File: src/rtl/count_sched_pkg.sv
// Shared types for the count scheduler: controller state encoding and run-mode constants.
package count_sched_pkg;

   typedef enum logic [1:0] {
      IDLE = 2'd0,
      RUN  = 2'd1,
      DONE = 2'd2
   } state_t;

   localparam logic MODE_ONESHOT  = 1'b0;
   localparam logic MODE_PERIODIC = 1'b1;

endpackage

File: src/rtl/count_sched_core.sv
// Loadable, clearable, enabled up-counter; clear beats load, load beats enable.
module count_sched_core #(
   parameter int WIDTH = 4
) (
   input  logic             clk,
   input  logic             rst,
   input  logic             clr,
   input  logic             load,
   input  logic [WIDTH-1:0] load_val,
   input  logic             en,
   output logic [WIDTH-1:0] count
);

   always_ff @(posedge clk) begin
      if (rst || clr)
         count <= '0;
      else if (load)
         count <= load_val;
      else if (en)
         count <= count + 1'b1;
   end

endmodule

File: src/rtl/count_sched_ctrl.sv
// Count scheduler controller: IDLE/RUN/DONE FSM driving a terminal-count counter.
// Optional tick prescaler is enabled with COUNT_SCHED_PRESCALE_EN.
module count_sched_ctrl
   import count_sched_pkg::*;
#(
   parameter int WIDTH    = 4
`ifdef COUNT_SCHED_PRESCALE_EN
  ,parameter int PRESCALE = 4
`endif
) (
   input  logic             clk,
   input  logic             rst,
   input  logic             cfg_valid,
   output logic             cfg_ready,
   input  logic [WIDTH-1:0] cfg_period,
   input  logic             cfg_periodic,
   input  logic             start,
   input  logic             stop,
   output logic             busy,
   output logic [WIDTH-1:0] count,
   output logic             tc,
   output logic             done
);

   state_t           state_q, state_d;
   logic [WIDTH-1:0] period_q;
   logic             mode_q;
   logic             tc_d, done_d;
   logic             cnt_clr, cnt_load, cnt_en;
   logic             tick;
   logic             cfg_fire;

   assign cfg_ready = (state_q != RUN);
   assign busy      = (state_q == RUN);
   assign cfg_fire  = cfg_valid && cfg_ready;

`ifdef COUNT_SCHED_PRESCALE_EN
   localparam int PW = (PRESCALE > 1) ? $clog2(PRESCALE) : 1;
   logic [PW-1:0] pre_q;
   logic          pre_clr;

   // Prescaler restarts whenever the count itself restarts (start, stop, reload).
   assign pre_clr = cnt_clr || cnt_load;
   assign tick    = (state_q == RUN) && (pre_q == PW'(PRESCALE - 1));

   always_ff @(posedge clk) begin
      if (rst || pre_clr)
         pre_q <= '0;
      else if (state_q == RUN)
         pre_q <= (pre_q == PW'(PRESCALE - 1)) ? '0 : pre_q + 1'b1;
   end
`else
   assign tick = (state_q == RUN);
`endif

   always_ff @(posedge clk) begin
      if (rst) begin
         state_q  <= IDLE;
         period_q <= '0;
         mode_q   <= MODE_ONESHOT;
         tc       <= 1'b0;
         done     <= 1'b0;
      end else begin
         state_q <= state_d;
         tc      <= tc_d;
         done    <= done_d;
         if (cfg_fire) begin
            period_q <= cfg_period;
            mode_q   <= cfg_periodic;
         end
      end
   end

   always_comb begin
      state_d  = state_q;
      tc_d     = 1'b0;
      done_d   = done;
      cnt_clr  = 1'b0;
      cnt_load = 1'b0;
      cnt_en   = 1'b0;
      case (state_q)
         IDLE, DONE: begin
            // A simultaneous start/stop cancels out and leaves the state alone.
            if (start && !stop) begin
               state_d = RUN;
               cnt_clr = 1'b1;
               done_d  = 1'b0;
            end
         end
         RUN: begin
            if (stop) begin
               state_d = IDLE;
               cnt_clr = 1'b1;
            end else if (tick) begin
               if (count == period_q) begin
                  tc_d = 1'b1;
                  if (mode_q == MODE_PERIODIC)
                     cnt_load = 1'b1;
                  else begin
                     state_d = DONE;
                     done_d  = 1'b1;
                  end
               end else
                  cnt_en = 1'b1;
            end
         end
         default: state_d = IDLE;
      endcase
   end

   count_sched_core #(.WIDTH(WIDTH)) u_core (
      .clk      (clk),
      .rst      (rst),
      .clr      (cnt_clr),
      .load     (cnt_load),
      .load_val ({WIDTH{1'b0}}),
      .en       (cnt_en),
      .count    (count)
   );

endmodule

File: config.mk
export PLATFORM = asap7
export DESIGN_NAME = count_sched_ctrl
export DESIGN_NICKNAME = d
export VERILOG_FILES = /design/src/rtl/count_sched_pkg.sv /design/src/rtl/count_sched_core.sv /design/src/rtl/count_sched_ctrl.sv
export SDC_FILE = /design/constraint.sdc
export NUM_CORES = 1
export LEC_CHECK = 0
export BUFFER_PORTS_ARGS = -buffer_cell BUFx4_ASAP7_75t_R
export CORE_MARGIN = 2
export CORE_UTILIZATION = 46
export CORNER = BC
export DETAILED_ROUTE_END_ITERATION = 8
export PLACE_DENSITY = 0.7
export SYNTH_ARGS = -nofsm -noshare
export SYNTH_HDL_FRONTEND = slang
export SYNTH_SLANG_ARGS = --single-unit
File: constraint.sdc
# times in ps, capacitances in fF
create_clock -name clk -period 200 [get_ports clk]
set_input_delay 60 -clock clk [delete_from_list [all_inputs] [get_ports clk]]
set_output_delay 60 -clock clk [all_outputs]
set_load 0.5 [all_outputs]
---- Word level (Yosys, flattened, before mapping) ----
Index checks and enable logic that the tools add are counted.
operators by class
  add/sub/neg operators ................... 1
  equal/unequal tests ..................... 10
  muxes and demuxes ....................... 21
  bitwise operators ....................... 1
  reductions and logical operators ........ 11
operators with widths
  kind                                                   count
  2-to-1 mux 1 bit                                       14
  2-to-1 mux 2 bit                                       4
  inequality test 2 bit, second input constant           3
  AND reduction 5 bit                                    1
  adder 4 x 1 -> 4 bit, second input constant            1
  equality test 4 bit                                    1
  inequality test 2 x 1 -> 1 bit, second input constant  2
  one-hot mux 1 bit (2 select lines)                     2
  one-hot mux 2 bit (2 select lines)                     1
  OR reduction 2 bit                                     2
  inequality test 3 x 2 -> 1 bit, second input constant  1
  inequality test 3 bit, second input constant           1
  AND reduction 3 bit                                    1
  OR reduction 3 bit                                     1
  equality test 2 x 1 -> 1 bit, second input constant    1
  equality test 2 bit, second input constant             1
  logical AND 1 bit                                      2
  logical NOT 2 bit                                      1
  nonzero test 2 bit                                     1
  logical NOT 1 bit                                      1
  logical OR 1 bit                                       1
  inverter 1 bit                                         1
word-level totals
  bits in registers ....................... 13
  input bits .............................. 10
  output and inout bits ................... 8
  word-level logic and storage cells ...... 50

---- Longest topological paths before layout ----
Gate-level depths: netlist of the first run.
  word-level depth ........................ 6
  mapped depth ............................ 5
  mapped depth without buffers ............ 4

---- Modules after synthesis ----
From an unflattened synthesis of the first run, not the netlist that was laid out.
second synthesis, totals
  cell total of the unflattened synthesis .. 99
  area total of the unflattened synthesis .. 13.020 sq um
by module, submodules not included
  module            instances  cells an instance  area each (sq um)  sequential area each (sq um)
  count_sched_ctrl  1          66                 9.040              2.624
  count_sched_core  1          33                 3.980              1.166

---- Worst setup path after synthesis of the first run ----
No wires, ideal clock.
  path kind ............................... register to register
  start ................................... reg u_core.count[3]
  end ..................................... reg state_q[1]
  arrival ................................. 153.1 ps
  required time ........................... 185.0 ps
  path slack .............................. 31.8 ps
  stages on the path, launching flop included .. 5
  clock period less this slack ............ 168.2 ps
  path through ............................ DFFHQNx1 XNOR2x2 AND4x2 AND5x1 OA21x2
on the way
  cells in the longest elaborated chain, start to end .. 3
RTL lines
  what                                             line                    text
  start, declared                                  count_sched_core.sv:11  output logic [WIDTH-1:0] count
  start signal, assigned                           count_sched_core.sv:18  count <= load_val;
  start signal, assigned                           count_sched_core.sv:20  count <= count + 1'b1;
  equality test 4 bit                              count_sched_ctrl.sv:95  if (count == period_q) begin
  inequality test 3 x 2 -> 1 bit (no source line)  --
  AND reduction 3 bit (no source line)             --
  end signal, assigned                             count_sched_ctrl.sv:64  state_q <= state_d;
  end, declared                                    count_sched_ctrl.sv:25  state_t state_q, state_d;
Every way passes these cells.
A chain may end at the register's enable or synchronous reset.

---- Final worst setup path of the first run ----
  start ................................... reg state_q[0]
  end ..................................... out busy
on the way
  cells in the longest elaborated chain, start to end .. 1
RTL lines
  what                          line                    text
  equality test 2 x 1 -> 1 bit  count_sched_ctrl.sv:34  assign busy = (state_q == RUN);
  end, declared                 count_sched_ctrl.sv:19  output logic busy,
Every way passes these cells.

==> flow_summary.rst, run 1 <==
.. list-table::
   :header-rows: 1

   * - Metric
     - Value
   * - Net switching fraction of the power
     - 0.275
   * - Total leakage power
     - 8.58 nW
   * - Most used flip-flop cell after synthesis
     - DFFHQNx1
   * - Std cell rows
     - 17
   * - Count of input and output buffers
     - 17
   * - Area delta synth->final
     - 28.0%
   * - Post-DRT Antenna Nets
     - 0
   * - Largest area contributor in the synthesized netlist
     - DFFHQNx1
   * - Final worst path period need
     - approximately 190 ps
   * - Highest net fanout along the worst path
     - 4
   * - # resized after CTS
     - 0
   * - Number of antenna cells inserted
     - 0
   * - Slew at the pin closest to its max-slew limit
     - between 60 and 70 ps
   * - Area post-placement
     - 13.3 sq um
   * - Die boundary height
     - approximately 8.8 um
   * - Global route overflow
     - 0
   * - Required time at the worst-slack endpoint
     - 140 ps
   * - Hold Crit Class
     - in2reg
   * - Portion of total power attributed to the clock network
     - 0.281
   * - Number of hold-slack violations in the final timing report
     - 0
   * - Final instance count without filler cells
     - approximately 140
   * - Synth warnings
     - 1
   * - Routed length per instance
     - between 1.5 and 2 um
   * - Endpoint class of the critical path
     - output pin
   * - Share of flip-flops with an asynchronous set or reset
     - 0
   * - Clock buffers created by TritonCTS
     - 3
   * - Area enclosed by the die boundary
     - approximately 77 sq um
   * - TritonCTS clock tree
     - built
   * - Fraction of post-synthesis cell area in the top cell type by area
     - 0.357
   * - Proportion of layout cells with a drive suffix above 1
     - 0.412
   * - Clk Latency, worst-skew pair
     - roughly 31 ps
   * - Total internal power
     - roughly 0.16 mW
   * - Max Transition Viols Final
     - 0
   * - Flip-flop and latch count after synthesis
     - 13
   * - Cells after Synth
     - 81
   * - Setup TNS
     - 0 ps
   * - Number of library cell types mapped by synthesis
     - 24
   * - Final cycle utilization of the critical path
     - 0.946
   * - Worst slew margin relative to its limit
     - 0.806
   * - Total global routing track utilization
     - 0.0351
   * - Post-layout net count
     - 113
   * - Worst setup slack before clock tree synthesis
     - around 21 ps
   * - Setup Skew
     - between 2 and 2.5 ps
   * - Unrepaired setup endpoints after global routing
     - no
   * - Data arrival time of the critical path
     - roughly 130 ps
   * - Die X
     - 8.80 um
   * - Post-Layout Inst Area
     - 13.6 sq um
   * - Net Switching
     - 0.0589 mW
   * - Achievable clock frequency
     - between 5000 and 6000 MHz
   * - Fillers
     - between 100 and 150
   * - Peak VDD IR
     - between 0.004 and 0.005 V
   * - Post-layout worst setup margin
     - between 10 and 15 ps
   * - Clock edge transition at the registers on the reported setup and hold paths
     - roughly 19 ps
   * - Net count after synthesis
     - 91
   * - Share of total power in sequential cells
     - 0.504
   * - Wire length of the first global-routing pass
     - roughly 350 um
   * - Remaining DRCs
     - 0
   * - Type of element launching the critical path
     - flop
   * - Post-detail-place hpwl
     - approximately 170 um
   * - CTS hold repair buffers
     - 0
   * - Maximum number of pins on one net before global-route repair
     - 11
   * - Placeable core area
     - between 20 and 25 sq um
   * - WL final
     - approximately 210 um
   * - Initial Util
     - 0.492
   * - Violation count after the first detailed-route iteration
     - 5
   * - Iteration count of the initial detailed-routing pass
     - 2
   * - Power density relative to cell area
     - around 16,000 nW/um^2
   * - Final number of setup-violating endpoints
     - 0
   * - Run status
     - finished clean
   * - CTS Buffer Depth
     - 2
   * - Routed via count
     - just under 800
   * - Setup repair bufs after CTS
     - 0
   * - GPL Wtd Cong
     - roughly 0.51
   * - Drt via density
     - 5.65
   * - Root Buffer
     - BUFx2
   * - Netlist area before placement
     - around 11 sq um
   * - Main area contributors after synthesis
     - DFFHQNx1, NAND2x1, OA211x2
   * - Logic pwr share
     - 0.215
   * - Post-placement cell count
     - approximately 130
   * - Max H-tree Level
     - 1
   * - CTS Sinks
     - 13
   * - Average cell area after synthesis
     - approximately 0.13 sq um
   * - Max-cap violations
     - 0
   * - Sequential area share after synthesis
     - 0.357
   * - Number of primary I/O pins
     - 18
   * - Vias in the first global route
     - 760
   * - WS Path Type
     - reg2out
   * - Final worst hold slack
     - ~40 ps
[state kept, by name, summed over array words and instances, names as in the netlist]
signal / cells
period_q: 4
u_core.count: 4
state_q: 2
done: 1
mode_q: 1
tc: 1
[metal layers]
layer | up-vias | track usage | routed length, um
M5 | 0 | 0.0198 | 14
M2 | 386 | 0.0664 | 79
M4 | 16 | 0.0227 | 20
M6 | 0 | 0 | 0
M3 | 44 | 0.0641 | 93
M7 | - | 0 | 0
M1 | 323 | - | -
[worst paths after layout]
kind	slack, ps	to	cells past startpoint	from
hold / removal	40	done	2	rst
setup / recovery	11	busy	4	state_q[0]
setup reg to reg	27	done	4	u_core.count[3]
hold reg to reg	42	done	1	done
[power by group through the flow]
stage                     Sequential, mW  Combinational [mW]  Clock (mW)
after global routing               0.108              0.0479      0.0632
after CTS                          0.108              0.0461      0.0595
after detailed placement           0.111              0.0460           0
after floorplan                    0.111              0.0333           0
after global placement             0.111              0.0458           0
final                              0.108              0.0460      0.0601
[worst max-delay path: stages (launching register included)]
cell      delay (ps)
DFFHQNx1          41
INVx1             13
NAND2x1           18
INVx1              7
BUFx4             18
[layout by cell type, fill, tap and decap left out]
cell type   n
OR4x1       3
BUFx4      17
AND4x1      5
XNOR2x2     4
AOI211x1    2
NOR2x1      1
BUFx3       2
DFFHQNx1   13
AND5x1      1
AO31x2      1
OR5x1       1
OA211x2     6
OR2x2       1
OR4x2       1
BUFx2       4
OA21x2      2
XOR2x1      1
AND3x1      1
NAND2x1     8
OR3x1       4
XOR2x2      3
INVx1      14
AO21x1      3
AND4x2      1
OAI21x1     3
[stage by stage]
step                      power (mW)   util
after floorplan                0.144      -
after detailed placement       0.157  0.617
after global placement         0.157  0.617
after CTS                      0.214  0.630
after global routing           0.219  0.630
final                          0.214  0.630
[layout make-up]
type                       instances  area, sq um  area share
multi-input combinational         52         5.99       0.441
inverter                          14        0.612      0.0451
sequential                        13         3.79       0.279
tap                               34        0.991      0.0730
timing repair buffer              19         1.91       0.141
clock buffer                       4        0.292      0.0215
[cells by family after synthesis]
family | share of synthesized area
AND/OR/NAND/NOR | 0.245
AO/OA/AOI/OAI | 0.198
buffers and inverters | 0.0783
flip-flops | 0.357
XOR/XNOR | 0.122
[Yosys cell counts, types with 2 or more instances]
master and number:
INVx1 14, OR4x1 3, AO21x1 3, DFFHQNx1 13, OA211x2 6, AND4x1 5
AOI211x1 2, XOR2x2 3, NAND2x1 8, OA21x2 2, OAI21x1 3, XNOR2x2 4
OR3x1 4
(Power assumes the default switching activity.)
==> run 2: changes to the inputs <==
==> constraint.sdc (replaced) <==
# times in ps, capacitances in fF
create_clock -name clk -period 200 [get_ports clk]
set_input_delay 10 -clock clk [delete_from_list [all_inputs] [get_ports clk]]
set_output_delay 10 -clock clk [all_outputs]
set_load 0.5 [all_outputs]
==> run 2 against run 1 <==
Net effect:
- core utilization is 0.27 points higher
- worst hold slack worse by 38 ps
- sequential share of layout area is 0.12 points lower
- combinational power is 1% higher
- cell count is 0.74% higher
- fmax is 7.7% higher
- sequential cell count stayed put
- non-clock buffer count is 1 higher
- first-iteration DRC count is 100% higher
==> flow_summary.rst, run 2 (synthesis gave the netlist of run 1 again) <==
.. list-table::
   :header-rows: 1

   * - Metric
     - Value
   * - Run status
     - finished clean
   * - Die boundary height
     - slightly below 9 um
   * - WL final
     - ~210 um
   * - Area enclosed by the die boundary
     - roughly 77 sq um
   * - Most common library cell in the layout ignoring fill and taps
     - BUFx4
   * - Iteration count of the initial detailed-routing pass
     - 4
   * - Clock buffers created by TritonCTS
     - 3
   * - Post-detail-place hpwl
     - between 150 and 200 um
   * - Clk Latency, worst-skew pair
     - ~31 ps
   * - Post-DRT Antenna Nets
     - 0
   * - Biggest regs
     - period_q x4, u_core.count x4, state_q x2
   * - CTS Buffer Depth
     - 2
   * - Post-layout net count
     - roughly 110
   * - Root Buffer
     - BUFx2
   * - Number of antenna cells inserted
     - 0
   * - Required time at the worst-slack endpoint
     - between 200 and 250 ps
   * - Final number of setup-violating endpoints
     - 0
   * - Length of routed wiring on M2
     - 86 um
   * - Count of input and output buffers
     - 17
   * - Achievable clock frequency
     - between 5000 and 6000 MHz
   * - Unrepaired setup endpoints after global routing
     - no
   * - Data arrival time of the critical path
     - ~200 ps
   * - Routed wl M4
     - 13 um
   * - Setup TNS
     - 0 ps
   * - Routed via count
     - roughly 760
   * - Final worst path period need
     - ~180 ps
   * - # resized after CTS
     - 0
   * - Max H-tree Level
     - 1
   * - GPL Wtd Cong
     - 0.497
   * - Hold Crit Class
     - in2reg
   * - Placeable core area
     - 21.6 sq um
   * - Maximum number of pins on one net before global-route repair
     - 11
   * - Worst slew margin relative to its limit
     - 0.804
   * - Endpoint class of the critical path
     - flop
   * - Post-Layout Inst Area
     - 13.6 sq um
   * - Wire length of the first global-routing pass
     - roughly 350 um
   * - Peak VDD IR
     - about 0.0062 V
   * - Routed length per instance
     - 1.52 um
   * - Final cycle utilization of the critical path
     - 0.878
   * - Violation count after the first detailed-route iteration
     - 10
   * - Global route overflow
     - 0
   * - Slew at the pin closest to its max-slew limit
     - around 63 ps
   * - Clock edge transition at the registers on the reported setup and hold paths
     - about 18 ps
   * - Number of primary I/O pins
     - 18
   * - Total length of routed M3 wires
     - roughly 95 um
   * - Max-cap violations
     - 0
   * - CTS hold repair buffers
     - 2
   * - WS Path Type
     - reg2reg
   * - Drt via density
     - 5.51
   * - Die X
     - between 8 and 9 um
   * - Proportion of layout cells with a drive suffix above 1
     - 0.417
   * - TritonCTS clock tree
     - built
   * - Number of hold-slack violations in the final timing report
     - 0
   * - Max Transition Viols Final
     - 0
   * - Area delta synth->final
     - 28.6%
   * - Std cell rows
     - 17
   * - Total leakage power
     - between 8 and 9 nW
   * - Setup repair bufs after CTS
     - 0
   * - Area post-placement
     - about 13 sq um
   * - Total global routing track utilization
     - 0.0353
   * - Remaining DRCs
     - 0
   * - Type of element launching the critical path
     - flop
   * - Power density relative to cell area
     - about 16,000 nW/um^2
   * - CTS Sinks
     - 13
   * - Initial Util
     - 0.492
   * - Most frequent cells in the layout
     - BUFx4, INVx1, DFFHQNx1, NAND2x1
   * - Setup Skew
     - 1.77 ps
   * - Vias in the first global route
     - 714
   * - Highest net fanout along the worst path
     - 7
run 2: final cells by class:
type | instances | area, sq um
fill | 103 | 7.92
multi-input combinational | 52 | 5.99
sequential | 13 | 3.79
timing repair buffer | 20 | 1.97
tap | 34 | 0.991
inverter | 14 | 0.612
clock buffer | 4 | 0.292
run 2: path summary, 6_finish.rpt:
check             startpoint         end  slack, ps  cells past startpoint
min                      rst        done          2                      3
max          u_core.count[0]  state_q[1]         24                      4
min reg2reg             done        done         41                      1
max reg2reg  u_core.count[0]  state_q[1]         24                      4
run 2: power by group:
| part | switching, mW | internal [mW] | leakage, nW |
|---|---|---|---|
| clock network | 0.0336 | 0.0266 | 0.174 |
| logic | 0.0204 | 0.0262 | 6.23 |
| registers | 0.00523 | 0.103 | 2.12 |
| total | 0.0592 | 0.156 | 8.52 |
run 2: through the flow:
| step | cells | hold WS (ps) | worst slack [ps] | power, mW | utilization |
|---|---|---|---|---|---|
| after global routing | 137 | 0.214 | 21.0 | 0.221 | 0.633 |
| after global placement | 131 | 25.6 | 24.4 | 0.157 | 0.613 |
| after detailed placement | 131 | 26.0 | 22.2 | 0.157 | 0.613 |
| final | 137 | 2.04 | 24.3 | 0.215 | 0.633 |
| after CTS | 137 | 1.66 | 25.3 | 0.215 | 0.633 |
| after floorplan | 81 | 5.26 | 31.8 | 0.144 | - |
run 2: critical path, cell delays in order, from the launching register on:
cell and delay [ps]:
DFFHQNx1 58, XNOR2x2 27, AND4x2 35, AND5x1 32, OA21x2 16
run 2: per-layer routing:
layer,vias up,global-route usage,part of all wire
M1,325,-,-
M2,386,0.0742,0.41
M3,31,0.0637,0.46
M4,13,0.0169,0.063
M5,0,0.0182,0.058
M6,0,0,0
M7,-,0,0
==> run 3: changes to the inputs <==
Settings changed: REMOVE_ABC_BUFFERS set to 1.
==> run 3 against run 2 <==
Net effect:
- wire length decreased by 0.48%
- register-to-register slack about the same
- worst hold slack got worse by 0.76 ps
- via count increased by 5.2%
- sequential power about the same
- first-iteration DRC count unchanged
- largest cell class unchanged
- highest routed layer unchanged
==> flow_summary.rst, run 3 (synthesis gave the netlist of run 1 again) <==
.. list-table::
   :header-rows: 1

   * - Metric
     - Value
   * - WS Path Type
     - reg2reg
   * - Number of primary I/O pins
     - 18
   * - Root Buffer
     - BUFx2
   * - Most frequent cells in the layout
     - BUFx4, INVx1, DFFHQNx1, NAND2x1, OA211x2
   * - Cell chain of the critical path
     - XNOR2x2 -> AND4x2 -> AND5x1 -> OA21x2
   * - TritonCTS clock tree
     - built
   * - Area delta synth->final
     - 30.1%
   * - Capturing element of the worst setup path
     - state_q[1]
   * - Final number of setup-violating endpoints
     - 0
   * - Total global routing track utilization
     - 0.0345
   * - Initial Util
     - 0.492
   * - GPL Wtd Cong
     - slightly above 0.5
   * - Area enclosed by the die boundary
     - roughly 77 sq um
   * - WL final
     - about 210 um
   * - Vias in the first global route
     - approximately 740
   * - Capture point of the worst reg-to-reg path
     - state_q[1]
   * - Data arrival time of the critical path
     - ~200 ps
   * - Slew at the pin closest to its max-slew limit
     - 60.4 ps
   * - Post-layout net count
     - between 100 and 150
   * - Violation count after the first detailed-route iteration
     - 10
   * - Unrepaired setup endpoints after global routing
     - no
   * - Cell with the largest stage delay on the worst path
     - DFFHQNx1
   * - Final instance count without filler cells
     - ~140
   * - Clk Latency, worst-skew pair
     - about 32 ps
   * - Hold Crit Class
     - in2reg
   * - Maximum number of pins on one net before global-route repair
     - 11
   * - Global route overflow
     - 0
   * - Worst setup slack before clock tree synthesis
     - roughly 22 ps
   * - Iteration count of the initial detailed-routing pass
     - 2
   * - Peak VDD IR
     - 0.00513 V
   * - Post-detail-place hpwl
     - ~170 um
   * - Source of the worst hold timing path
     - cfg_period[2]
   * - Critical Path Source
     - u_core.count[0]
   * - Largest incremental delay on the critical path
     - approximately 57 ps
   * - Worst slew margin relative to its limit
     - 0.811
   * - Die X
     - slightly below 9 um
   * - Length of routed wiring on M2
     - 80 um
   * - Routed wl M4
     - 21 um
   * - Total leakage power
     - between 8 and 9 nW
   * - Clock edge transition at the registers on the reported setup and hold paths
     - between 15 and 20 ps
   * - Achievable clock frequency
     - 5730 MHz
   * - Worst path top cell family by delay
     - simple AND/OR/NAND/NOR gates
   * - Routed length per instance
     - between 1.5 and 2 um
   * - Routed via count
     - 794
   * - Wire length of the first global-routing pass
     - approximately 340 um
   * - Remaining DRCs
     - 0
   * - Max Transition Viols Final
     - 0
   * - Required time at the worst-slack endpoint
     - 225 ps
   * - Die boundary height
     - 8.80 um
   * - Flop-to-flop setup slack
     - 25 ps
   * - CTS Sinks
     - 13
   * - WP depth
     - 4
   * - Post-DRT Antenna Nets
     - 0
   * - Number of buffers and inverters on the critical path
     - 0
   * - Final worst path period need
     - 175 ps
   * - Number of cells traversed by the worst register-to-register path
     - 4
   * - Total length of routed M3 wires
     - 95 um
   * - Clock buffers created by TritonCTS
     - 3
   * - Std cell rows
     - 17
   * - Final worst hold slack
     - ~1.3 ps
   * - Setup TNS
     - 0 ps
   * - Placeable core area
     - ~22 sq um
   * - Post-layout worst setup margin
     - ~25 ps
   * - Run status
     - finished clean
   * - Post-placement cell count
     - between 100 and 150
   * - Setup repair bufs after CTS
     - 0
   * - Type of element launching the critical path
     - flop
   * - Drt via density
     - between 5 and 6
   * - Number of hold-slack violations in the final timing report
     - 0
   * - Most common library cell in the layout ignoring fill and taps
     - BUFx4
   * - Final cycle utilization of the critical path
     - 0.873
   * - Biggest regs
     - period_q x4, u_core.count x4, state_q x2
   * - Power density relative to cell area
     - about 18,000 nW/um^2
   * - Max-cap violations
     - 0
   * - CTS Buffer Depth
     - 2
   * - Proportion of layout cells with a drive suffix above 1
     - 0.417
   * - Setup Skew
     - between 2 and 2.5 ps
   * - Endpoint class of the critical path
     - flop
   * - Max H-tree Level
     - 1
   * - Number of stages on the worst hold path
     - 2
   * - Number of antenna cells inserted
     - 0
   * - R2R Path Start
     - u_core.count[0]
   * - Count of input and output buffers
     - 17
   * - Highest net fanout along the worst path
     - 7
   * - Fillers
     - roughly 140
-- run 3: cell count changes in the layout (fill, tap and decap cells not counted) --
cell,previous run,this run
BUFx12,0,1
BUFx2,6,5
-- run 3: per-stage QoR --
stage               area [sq um]  utilization  power (mW)
finish                      13.8        0.640       0.244
global route                13.8        0.640       0.250
CTS                         13.8        0.640       0.244
detailed placement          13.2        0.613       0.157
global placement            13.2        0.613       0.157
floorplan                   10.4            -       0.143
-- run 3: final cells by class --
cell class | count | area (sq um) | area share
Inverter | 14 | 0.612 | 0.0444
Clock buffer | 4 | 0.452 | 0.0327
Timing Repair Buffer | 20 | 1.97 | 0.143
Tap cell | 34 | 0.991 | 0.0718
Multi-Input combinational cell | 52 | 5.99 | 0.434
Sequential cell | 13 | 3.79 | 0.275
-- run 3: worst min-delay path by stage --
stage | to | slack (ps)
final | period_q[2] | 1
after detailed placement | state_q[0] | 26
after floorplan | done | 5
after global routing | period_q[0] | 0.1
after CTS | period_q[2] | 1
after global placement | done | 26
-- run 3: what timing repair did --
action	4_1_cts	5_1_grt
hold buffers	2	0
gates resized for setup	0	0
hold endpoints to repair	3	0
-- run 3: routing by layer --
metal / vias to the layer above / track usage / part of all wire
M4: 14 / 0.0217 / 0.10
M3: 43 / 0.0605 / 0.46
M5: 0 / 0.0182 / 0.048
M7: - / 0 / 0
M1: 326 / - / -
M6: 0 / 0 / 0
M2: 411 / 0.0697 / 0.39
-- run 3: power breakdown --
group          switching, mW  total (mW)  leakage, nW  internal (mW)
clock                 0.0358      0.0896        0.359         0.0538
sequential           0.00534       0.108         2.12          0.103
combinational         0.0201      0.0463         6.24         0.0262
